--- src/rtl/xrv_slot_alloc.sv ---
// Slot/tag allocator: offers the lowest-index free slot, accepts releases by index,
// and keeps a registered busy mask, free count and illegal-release pulse.
module xrv_slot_alloc #(
  parameter  int NUM_SLOTS_P = 16,
  localparam int IDX_W       = $clog2(NUM_SLOTS_P),
  localparam int CNT_W       = $clog2(NUM_SLOTS_P + 1)
) (
  input  logic                   clk_i,
  input  logic                   rst_ni,
  input  logic                   flush_i,
  output logic                   alloc_valid_o,
  input  logic                   alloc_ready_i,
  output logic [IDX_W-1:0]       alloc_idx_o,
  input  logic                   rel_valid_i,
  input  logic [IDX_W-1:0]       rel_idx_i,
  output logic                   rel_ready_o,
  output logic [NUM_SLOTS_P-1:0] busy_mask_o,
  output logic [CNT_W-1:0]       free_cnt_o,
  output logic                   empty_o,
  output logic                   err_rel_o
);

  logic [NUM_SLOTS_P-1:0] busy_q, busy_d;
  logic [CNT_W-1:0]       free_cnt_q, free_cnt_d;
  logic                   err_q, err_d;

  logic [IDX_W-1:0]       lowest_free;
  logic                   any_free;
  logic                   alloc_fire;
  logic [NUM_SLOTS_P-1:0] alloc_set;
  logic [NUM_SLOTS_P-1:0] rel_onehot;
  logic                   rel_legal;

  // Scan from the top so the last hit is the lowest free index.
  always_comb begin
    lowest_free = '0;
    any_free    = 1'b0;
    for (int i = NUM_SLOTS_P - 1; i >= 0; i--) begin
      if (!busy_q[i]) begin
        lowest_free = IDX_W'(i);
        any_free    = 1'b1;
      end
    end
  end

  assign alloc_valid_o = any_free & ~flush_i & rst_ni;
  assign alloc_idx_o   = lowest_free;
  assign alloc_fire    = alloc_valid_o & alloc_ready_i;
  assign alloc_set     = NUM_SLOTS_P'(alloc_fire) << lowest_free;

  // An out-of-range index shifts the bit off the top, so it decodes to no slot.
  assign rel_onehot = NUM_SLOTS_P'(1) << rel_idx_i;
  assign rel_legal  = rel_valid_i & (|(rel_onehot & busy_q));

  always_comb begin
    busy_d     = busy_q;
    free_cnt_d = free_cnt_q;
    err_d      = 1'b0;
    if (flush_i) begin
      busy_d     = '0;
      free_cnt_d = CNT_W'(NUM_SLOTS_P);
    end else begin
      busy_d     = (busy_q | alloc_set) & ~(rel_legal ? rel_onehot : '0);
      free_cnt_d = free_cnt_q - CNT_W'(alloc_fire) + CNT_W'(rel_legal);
      err_d      = rel_valid_i & ~rel_legal;
    end
  end

  always_ff @(posedge clk_i) begin
    if (!rst_ni) begin
      busy_q     <= '0;
      free_cnt_q <= CNT_W'(NUM_SLOTS_P);
      err_q      <= 1'b0;
    end else begin
      busy_q     <= busy_d;
      free_cnt_q <= free_cnt_d;
      err_q      <= err_d;
    end
  end

  assign rel_ready_o = rst_ni;
  assign busy_mask_o = busy_q;
  assign free_cnt_o  = free_cnt_q;
  assign empty_o     = (free_cnt_q == CNT_W'(NUM_SLOTS_P));
  assign err_rel_o   = err_q;

  a_cnt_matches_mask: assert property (@(posedge clk_i) disable iff (!rst_ni)
    free_cnt_q == CNT_W'($countones(~busy_q)));

endmodule

--- config.mk ---
export PLATFORM = asap7
export DESIGN_NAME = xrv_slot_alloc
export DESIGN_NICKNAME = d
export VERILOG_FILES = /design/src/rtl/xrv_slot_alloc.sv
export SDC_FILE = /design/constraint.sdc
export NUM_CORES = 1
export LEC_CHECK = 0
export BUFFER_PORTS_ARGS = -buffer_cell BUFx2_ASAP7_75t_R
export CORE_MARGIN = 1
export CORE_UTILIZATION = 35
export CORNER = BC
export DETAILED_ROUTE_END_ITERATION = 16
export PLACE_DENSITY_LB_ADDON = 0.25
export SKIP_LAST_GASP = 1
export SLEW_MARGIN = 0
export SYNTH_ARGS = -nofsm -noshare
export SYNTH_HDL_FRONTEND = slang
export SYNTH_SLANG_ARGS = --single-unit
--- constraint.sdc ---
# times in ps, capacitances in fF
create_clock -name clk_i -period 320 [get_ports clk_i]
set_input_delay 64 -clock clk_i [delete_from_list [all_inputs] [get_ports clk_i]]
set_output_delay 64 -clock clk_i [all_outputs]
set_load 0.5 [all_outputs]
==> reports/metrics.yaml, run 1 <==
run_status:
  status: "finished, final reports clean"
sta:
  rsz0062_at_grt: "false"
  min_period_over_period_pct: 93.76
  max_freq_mhz: 3333
  fin_skew_ps: 2.891
  hold_violations: 0
  relSlewSlack_pct: 76.50
  fin_crit_ps: 300.0
  setup_viol: 0
  tns_ps: 0
  tightest_slew_ps: 75.20
  drv_slew: 0
critical_path:
  startpoint_type: "flip-flop"
  reg2reg_depth: 12
  r2r_end: "free_cnt_o[4]$_SDFF_PP1_"
  startpoint: "busy_mask_o[13]$_SDFF_PP0_"
  r2r_start: "busy_mask_o[14]$_SDFF_PP0_"
  worstSetupEndpoint: "alloc_idx_o[1]"
  required_ps: 256
  critPathKind: "flip-flop to output port"
  end_kind: "output port"
  crit_arrival_ps: 236
  path_max_fanout: 11
  reg2reg_slack_ps: 26
cts:
  ctsHoldBuffers: 0
  cts_num_sinks: 22
  clkLatencyLatePin_ps: 36
  cts.repair.resized: 0
  cts_post_setup_buffers_inserted: 0
  cts_tree: "built"
  cts_buffers: 3
  root_buffer: "BUFx2"
  cts.path.max_buffers: 2
  cts_max_level: 1
  clk_pin_slew_ps: 30
floorplanning:
  dieArea_um2: 105.3
  fp.dieW_um: 10.26
  die_y_um: 10.26
  ios: 38
  initial_core_util_pct: 35.94
  coreArea_um2: 66.48
  num_rows: 30
route:
  wl_m4_um: 49
  via_per_inst: 6.517
  ant_nets: 0
  wl_um: 596
  route.m3.wl_um: 283
  num_vias: 2092
  drc: 0
  routed.top_layer: "M5"
  drtIter0Drc: 33
  first_pass_iters: 4
  wl_per_cell_um: 1.857
  wl_m2_um: 248
power_and_ir_drop:
  comb_power_share_pct: 20.9
  power_density_nw_per_um2: 6765
  internal_power_mw: 0.1448
  p_leak_nw: 20.69
  p_seq_share_pct: 52.1
  ir_worst_vdd_mv: 1.923
  p_sw_share_pct: 28.98
  power.switching_mw: 0.05908
  power_frac_clock_pct: 27.0
layout:
  fin_nets: 272
  stdcell_area_um2: 30.14
  drive_above_1_share_pct: 42.53
  antenna_cells: 0
  area_growth_pct: 26.11
yosys:
  syn_inst: 204
  avgSynthCellArea_um2: 0.1171
  synthArstFlopShare_pct: 0
  ys_ff_latch: 22
  syn_area_um2: 23.90
  synth_fp_nets: 214
  ys_seq_area_share_pct: 26.85
  ys.flop_type: "DFFHQNx1"
  ys_warn_count: 1
  synth_cell_types: 35
global_route:
  grt_pass1_wl_um: 921
  overflow: 0
  grt_usage_pct: 6.726
  grt_start_max_net_pins: 17
  grt_pass1_vias: 1954
place:
  port-buffer-count: 37
  place_area_um2: 29.80
  dpl.hpwl_um: 478.7
  place.gp.congestion: 0.5513
min_path:
  holdCritPathClass: "input port to flip-flop"
job:
  drv_cap: 0
[how the worst min path moves through the flow]
stage | start | to | slack (ps) | cells after the start
2_1_floorplan | busy_mask_o[4]$_SDFF_PP0_ | busy_mask_o[4]$_SDFF_PP0_ | 42 | 1
3_3_place_gp | busy_mask_o[4]$_SDFF_PP0_ | busy_mask_o[4]$_SDFF_PP0_ | 46 | 1
3_5_place_dp | busy_mask_o[8]$_SDFF_PP0_ | busy_mask_o[8]$_SDFF_PP0_ | 46 | 1
4_1_cts | rel_valid_i | err_rel_o$_SDFF_PP0_ | 40 | 2
5_1_grt | rel_valid_i | err_rel_o$_SDFF_PP0_ | 39 | 2
6_report | rel_valid_i | err_rel_o$_SDFF_PP0_ | 41 | 2
[final cells by class]
class	instances	area, um^2
Clock buffer	4	0.3353
Fill cell	396	36.35
Inverter	36	1.837
Multi-Input combinational cell	139	14.97
Sequential cell	22	6.415
Tap cell	60	1.750
Timing Repair Buffer	60	4.826
[cells by family after synthesis]
| logic type | after synthesis | share of synthesized area, % |
|---|---|---|
| AOI/OAI and AO/OA | 50 | 25.32 |
| xor gates and xnor gates | 5 | 3.356 |
| adders and majority gates | 1 | 0.8542 |
| buffers and inverters | 43 | 10.49 |
| DFF | 22 | 26.85 |
| and+or+nand+nor | 83 | 33.13 |
[per-stage QoR]
step | power, mW | hold WS (ps) | util, % | cells | worst slack, ps
after floorplan | 0.1402 | 41.64 | - | 204 | 2.452
final | 0.2039 | 40.58 | 45.33 | 321 | 19.95
after CTS | 0.2042 | 40.33 | 45.33 | 321 | 21.92
after detailed placement | 0.1528 | 45.98 | 44.82 | 317 | 2.778
after global placement | 0.1529 | 45.94 | 44.82 | 317 | 6.333
after global routing | 0.2094 | 38.93 | 45.33 | 321 | 13.65
[layout by cell type (no fill, tap or decap), types with 6 or more instances in the layout]
| cell type | Yosys | routed |
|---|---|---|
| AND2x2 | 9 | 9 |
| OA211x2 | 9 | 9 |
| BUFx3 | 3 | 21 |
| NOR2x1 | 7 | 7 |
| INVx1 | 28 | 28 |
| NAND2x1 | 17 | 17 |
| OR3x1 | 10 | 10 |
| OR4x1 | 9 | 9 |
| AOI21x1 | 6 | 6 |
| AND3x1 | 12 | 12 |
| DFFHQNx1 | 22 | 22 |
| AO21x1 | 15 | 15 |
| BUFx2 | 2 | 40 |
[critical path, cell delays in order, from the launching register on]
cell and delay [ps]:
DFFHQNx1 43, BUFx3 20, INVx4 5, OA211x2 26
OA211x2 23, OA211x2 23, OA211x2 35, BUFx2 21
[cells in the mapped netlist, drive strengths merged, types with 3 or more instances]
| cell | instances | area [um^2] |
|---|---|---|
| INV | 36 | 1.837 |
| XNOR2 | 5 | 0.8019 |
| AOI211 | 4 | 0.6998 |
| AND3 | 14 | 1.254 |
| OA21 | 5 | 0.5103 |
| NAND2 | 17 | 1.487 |
| OAI21 | 3 | 0.3499 |
| OR3 | 10 | 0.8748 |
| OR2 | 8 | 0.7873 |
| AOI221 | 4 | 0.8165 |
| OR4 | 9 | 0.9185 |
| AOI21 | 6 | 0.6998 |
| BUF | 7 | 0.6707 |
| DFFHQN | 22 | 6.415 |
| OA211 | 9 | 1.050 |
| AND2 | 9 | 0.7873 |
| NOR2 | 7 | 0.6124 |
| AO21 | 15 | 1.312 |
| NOR3 | 3 | 0.4811 |
[routing by layer]
metal | vias up | track usage [%]
M7 | - | 0
M2 | 1133 | 16.17
M5 | 0 | 1.597
M3 | 120 | 13.29
M1 | 816 | -
M4 | 23 | 1.497
M6 | 0 | 0
[power by group through the flow]
stage | clock network (mW) | logic [mW] | registers (mW)
6_report | 0.0551 | 0.0426 | 0.106
5_1_grt | 0.0587 | 0.0443 | 0.106
4_1_cts | 0.0553 | 0.0427 | 0.106
3_5_place_dp | 0 | 0.0425 | 0.110
3_3_place_gp | 0 | 0.0426 | 0.110
2_1_floorplan | 0 | 0.0295 | 0.111
[sequential cells by signal, summed over array words and instances, names as in the netlist]
signal and flops:
busy_mask_o 16, err_rel_o 1, free_cnt_o 5
(Power assumes the default switching activity.)
==> run 2: changes to the inputs <==
Settings changed: CELL_PAD_IN_SITES_DETAIL_PLACEMENT set to 0, CELL_PAD_IN_SITES_GLOBAL_PLACEMENT set to 1, CORE_MARGIN 1 to 3, CTS_BUF_LIST set to BUFx8_ASAP7_75t_R.
==> run 2 against run 1 <==
Cell area is 1.0% higher; power rose by 12%; largest power group unchanged; critical path type unchanged; die area up 93%; clock skew decreased by 1.7 ps; hold slack better by 5.0 ps; combinational power about the same; register-to-register slack improved by 3 ps; maximum frequency up 2.3%; sequential power barely moved; worst setup slack better by 6.7 ps; highest routed layer unchanged; count of clock-buffer cells in the layout decreased by 1.
==> reports/metrics.yaml, run 2 (synthesis gave the netlist of run 1 again) <==
sta:
  rsz0062_at_grt: "false"
  tightest_slew_ps: 75.09  # -0.1114 ps
  tns_ps: 0  # unchanged
  min_period_over_period_pct: 91.69  # -2.1 points
  drv_slew: 0  # unchanged
  relSlewSlack_pct: 76.53  # about the same
  fin_crit_ps: 293.4  # -6.655 ps
  setup_viol: 0  # unchanged
  max_freq_mhz: 3408  # +2.3%
  hold_violations: 0  # unchanged
  fin_skew_ps: 1.213  # -1.677 ps
  setup_ws_ps: 26.61  # +6.655 ps
layout:
  register_area_um2: 6.415  # unchanged
  largest_register_ffs: 16  # unchanged
  antenna_cells: 0  # unchanged
  layout_common_cells: "BUFx2 (37), INVx1 (28), BUFx3 (23)"
  fin_nets: 274  # +0.74%
  multi_input_area_um2: 14.97  # unchanged
  fillers: 375  # -5.3%
  area_growth_pct: 27.39
  drive_above_1_share_pct: 42.75  # +0.22 points
  layout_commonest_cell: "BUFx2"
cts:
  cts.repair.resized: 0  # unchanged
  ctsHoldBuffers: 0  # unchanged
  cts_post_setup_buffers_inserted: 0  # unchanged
  root_buffer: "BUFx8"
  cts_num_sinks: 22  # unchanged
  cts_buffers: 3  # unchanged
  clkLatencyLatePin_ps: 34  # -2 ps
  cts_max_level: 1  # unchanged
  cts_tree: "built"
  cts.path.max_buffers: 2  # unchanged
  clk_pin_slew_ps: 13  # -17 ps
route:
  wl_um: 684  # +15%
  route.m3.wl_um: 310  # +9.5%
  drc: 0  # unchanged
  wl_m4_um: 84  # +71%
  ant_nets: 0  # unchanged
  wl_per_cell_um: 2.138  # +15%
  via_per_inst: 6.309  # -3.2%
  drtIter0Drc: 28  # -15%
  wl_m2_um: 253  # +2.0%
  first_pass_iters: 4  # unchanged
  num_vias: 2019  # -3.5%
floorplanning:
  coreArea_um2: 64.27  # -3.3%
  die_y_um: 14.26  # +39%
  dieArea_um2: 203.4  # +93%
  initial_core_util_pct: 37.18  # +1.2 points
  ios: 38  # unchanged
  num_rows: 29  # -3.3%
  fp.dieW_um: 14.26  # +39%
critical_path:
  required_ps: 256  # about the same
  cp_common_cell: "OA211x2"
  slowest_stage: "DFFHQNx1"
  cp_slowest_stage_delay_ps: 39  # -4 ps
  critPathKind: "flip-flop to output port"
  path_max_fanout: 11  # unchanged
  startpoint_type: "flip-flop"
  end_kind: "output port"
  crit_chain: "BUFx3 -> INVx4 -> OA211x2 -> OA211x2 -> OA211x2 -> OA211x2 -> BUFx2"
  crit_buf_inv: 3  # unchanged
  path_delay_family: "compound AO/OA/AOI/OAI gates"
  crit_arrival_ps: 229  # -7 ps
place:
  dpl.hpwl_um: 568.4  # +19%
  port-buffer-count: 37  # unchanged
  place.gp.congestion: 0.5573  # +1.1%
  place_ws_ps: 4.419  # +1.641 ps
power_and_ir_drop:
  p_leak_nw: 21.24  # +2.7%
  power_density_nw_per_um2: 7467  # +10%
  power_mw: 0.2273  # +12%
  ir_worst_vdd_mv: 2.008  # +4.4%
global_route:
  grt_pass1_wl_um: 1019  # +11%
  grt_start_max_net_pins: 17  # unchanged
  grt_pass1_vias: 1903  # -2.6%
  overflow: 0  # unchanged
  grt_usage_pct: 3.948  # -2.8 points
run_status:
  status: "finished, final reports clean"
min_path:
  holdCritPathClass: "input port to flip-flop"
job:
  drv_cap: 0  # unchanged
run 2: cell count changes in the layout (fill, tap and decap cells not counted):
cell | previous run | this run
BUFx2 | 40 | 37
BUFx8 | 0 | 3
BUFx3 | 21 | 23
BUFx4f | 1 | 0
run 2: layer usage:
| layer | part of all wire (%) | global-route usage (%) |
|---|---|---|
| M7 | 0 | 0 |
| M6 | 0 | 0 |
| M5 | 5.1 | 1.423 |
| M4 | 12 | 1.931 |
| M3 | 45 | 7.440 |
| M2 | 37 | 8.409 |
run 2: worst reg2reg max path, delay by kind of cell (launching register included):
kind | cells | stage delay (ps)
AOI/OAI and AO/OA | 1 | 25
xor gates and xnor gates | 2 | 45
buffers and inverters | 1 | 15
adders and majority gates | 1 | 28
DFF | 1 | 47
and+or+nand+nor | 7 | 121
run 2: final timing paths:
path                                             endpoint  depth (start not counted)  slack, ps                       start
worst max-delay path                       alloc_idx_o[1]                          7         27  busy_mask_o[13]$_SDFF_PP0_
worst min-delay path                 err_rel_o$_SDFF_PP0_                          2         46                 rel_valid_i
worst max register to register   free_cnt_o[4]$_SDFF_PP1_                         12         29   busy_mask_o[4]$_SDFF_PP0_
worst min register to register  busy_mask_o[4]$_SDFF_PP0_                          1         47   busy_mask_o[4]$_SDFF_PP0_
run 2: power breakdown:
group          internal [mW]  switching, mW
Clock                 0.0427         0.0349
Combinational         0.0196         0.0231
Sequential             0.106        0.00135
Total                  0.168         0.0593
run 2: final cells by class:
| cell class | instances | area share [%] |
|---|---|---|
| clock buffer | 3 | 1.724 |
| timing repair buffer | 62 | 16.43 |
| sequential | 22 | 21.07 |
| multi-input combinational | 139 | 49.19 |
| tap | 58 | 5.556 |
| inverter | 36 | 6.034 |
run 2: through the flow:
stage	utilization [%]	hold WS [ps]	instance area (um^2)	instances
final	47.37	45.63	30.44	320
after global placement	46.55	45.89	29.92	317
after floorplan	-	41.64	23.90	204
after detailed placement	46.55	46.53	29.92	317
after CTS	47.37	45.83	30.44	320
after global routing	47.37	45.59	30.44	320
==> run 3: changes to the inputs <==
Settings changed: CORE_MARGIN 3 to 1, TNS_END_PERCENT set to 100.
Clock period 320 ps to 330 ps, I/O delays scaled along.
==> run 3 against run 2 <==
Combinational power shrank 5.6%; register-to-register slack gained 3 ps; cell count shrank 1.9%; power shrank 1.7%; non-clock buffer count shrank 9; sequential share of layout area grew 0.46 points; cell area shrank 2.2%; critical path depth is the same; clock skew grew 0.27 ps; via count is essentially flat; critical endpoint unchanged.
==> reports/metrics.yaml, run 3 (synthesis gave the netlist of run 1 again) <==
run_status:
  status: "finished, final reports clean"
route:
  num_vias: 2017  # -0.099%
  drc: 0  # unchanged
  via_per_inst: 6.424  # +1.8%
  drtIter0Drc: 28  # unchanged
  wl_per_cell_um: 1.943  # -9.1%
  first_pass_iters: 4  # unchanged
  ant_nets: 0  # unchanged
  wl_um: 610  # -11%
sta:
  relSlewSlack_pct: 76.34  # -0.20 points
  fin_skew_ps: 1.481  # +0.2674 ps
  whs_ps: 45.99  # +0.3611 ps
  min_period_over_period_pct: 90.53
  setup_viol: 0  # unchanged
  tightest_slew_ps: 75.73  # +0.6342 ps
  rsz0062_at_grt: "false"
  tns_ps: 0  # unchanged
  drv_slew: 0  # unchanged
  max_freq_mhz: 3347
  hold_violations: 0  # unchanged
  fin_crit_ps: 298.7
power_and_ir_drop:
  power_density_nw_per_um2: 7503  # +0.49%
  p_leak_nw: 20.15  # -5.1%
  ir_worst_vdd_mv: 2.208  # +9.9%
critical_path:
  cp_slowest_stage_delay_ps: 40  # about the same
  required_ps: 264  # +8 ps
  critPathKind: "flip-flop to output port"
  path_max_fanout: 11  # unchanged
  r2r_end: "free_cnt_o[4]$_SDFF_PP1_"
  r2r_start: "busy_mask_o[1]$_SDFF_PP0_"
  reg2reg_depth: 12  # unchanged
  reg2reg_slack_ps: 32  # +3 ps
  crit_buf_inv: 3  # unchanged
  end_kind: "output port"
  crit_arrival_ps: 233  # +3 ps
  slowest_stage: "DFFHQNx1"
  startpoint_type: "flip-flop"
  cp_common_cell: "OA211x2"
  crit_chain: "BUFx3 -> INVx4 -> OA211x2 -> OA211x2 -> OA211x2 -> OA211x2 -> BUFx2"
  path_delay_family: "compound AO/OA/AOI/OAI gates"
cts:
  cts.repair.resized: 0  # unchanged
  clkLatencyLatePin_ps: 35  # about the same
  cts_num_sinks: 22  # unchanged
  cts.path.max_buffers: 2  # unchanged
  clk_pin_slew_ps: 13  # about the same
  cts_tree: "built"
  cts_post_setup_buffers_inserted: 0  # unchanged
  cts_buffers: 3  # unchanged
  root_buffer: "BUFx8"
  cts_max_level: 1  # unchanged
  ctsHoldBuffers: 0  # unchanged
layout:
  area_growth_pct: 24.65
  antenna_cells: 0  # unchanged
  fin_nets: 265  # -3.3%
  layout_commonest_cell: "BUFx2"
  drive_above_1_share_pct: 40.94  # -1.8 points
  largest_register_ffs: 16  # unchanged
  layout_common_cells: "BUFx2 (37), INVx1 (28), DFFHQNx1 (22)"
place:
  port-buffer-count: 37  # unchanged
  dpl.hpwl_um: 488.1  # -14%
  place.gp.congestion: 0.5579  # +0.11%
floorplanning:
  fp.dieW_um: 10.26  # -28%
  initial_core_util_pct: 35.94  # -1.2 points
  die_y_um: 10.26  # -28%
  num_rows: 30  # +3.4%
  dieArea_um2: 105.3  # -48%
  coreArea_um2: 66.48  # +3.4%
  ios: 38  # unchanged
global_route:
  grt_usage_pct: 7.005  # +3.1 points
  grt_pass1_vias: 1904  # +0.053%
  grt_pass1_wl_um: 938  # -7.9%
  grt_start_max_net_pins: 17  # unchanged
  overflow: 0  # unchanged
min_path:
  holdCritPathClass: "flip-flop to flip-flop"
  min_from: "busy_mask_o[8]$_SDFF_PP0_"
  hold_end: "busy_mask_o[8]$_SDFF_PP0_"
  holdPathStages: 1  # -1
job:
  drv_cap: 0  # unchanged
## run 3: cell types whose count changed in the layout (fill, tap and decap cells not counted)
cell   change
BUFx3      -9
INVx3      +1
## run 3: how the worst max path moves through the flow
stage                                           from                        to  slack, ps  cells past startpoint
final                     busy_mask_o[13]$_SDFF_PP0_            alloc_idx_o[1]         31                      7
after global routing       busy_mask_o[1]$_SDFF_PP0_  free_cnt_o[4]$_SDFF_PP1_         22                     12
after CTS                  busy_mask_o[1]$_SDFF_PP0_  free_cnt_o[4]$_SDFF_PP1_         33                     12
after detailed placement                rel_idx_i[2]  free_cnt_o[2]$_SDFF_PP0_         12                     12
after global placement                  rel_idx_i[3]  free_cnt_o[2]$_SDFF_PP0_         14                     12
after floorplan                         rel_idx_i[2]  free_cnt_o[2]$_SDFF_PP0_         10                     11
## run 3: routing by layer
metal	track usage, %	wire length, um	vias up
M6	0	0	0
M7	0	0	-
M2	16.90	261	1091
M5	1.791	17	0
M4	1.534	44	24
M1	-	-	802
M3	13.72	287	100
## run 3: per-stage QoR
stage / cell area (um^2) / worst slack, ps / total power [mW] / utilization, % / cells
finish: 29.79 / 31.26 / 0.2235 / 44.80 / 314
global route: 29.79 / 22.36 / 0.2289 / 44.80 / 314
CTS: 29.79 / 33.42 / 0.2246 / 44.80 / 314
floorplan: 23.90 / 10.45 / 0.1360 / - / 204
detailed placement: 29.19 / 12.34 / 0.1472 / 43.90 / 310
global placement: 29.19 / 13.72 / 0.1474 / 43.90 / 310
## run 3: power breakdown
group | switching [mW] | internal, mW
registers | 0.00135 | 0.102
logic | 0.0222 | 0.0181
clock network | 0.0365 | 0.0430
## run 3: final cells by class
type / count / area [um^2]
Clock buffer: 3 / 0.5249
Clock inverter: 1 / 0.07290
Fill cell: 399 / 36.70
Inverter: 36 / 1.837
Multi-Input combinational cell: 139 / 14.97
Sequential cell: 22 / 6.415
Tap cell: 60 / 1.750
Timing Repair Buffer: 53 / 4.214
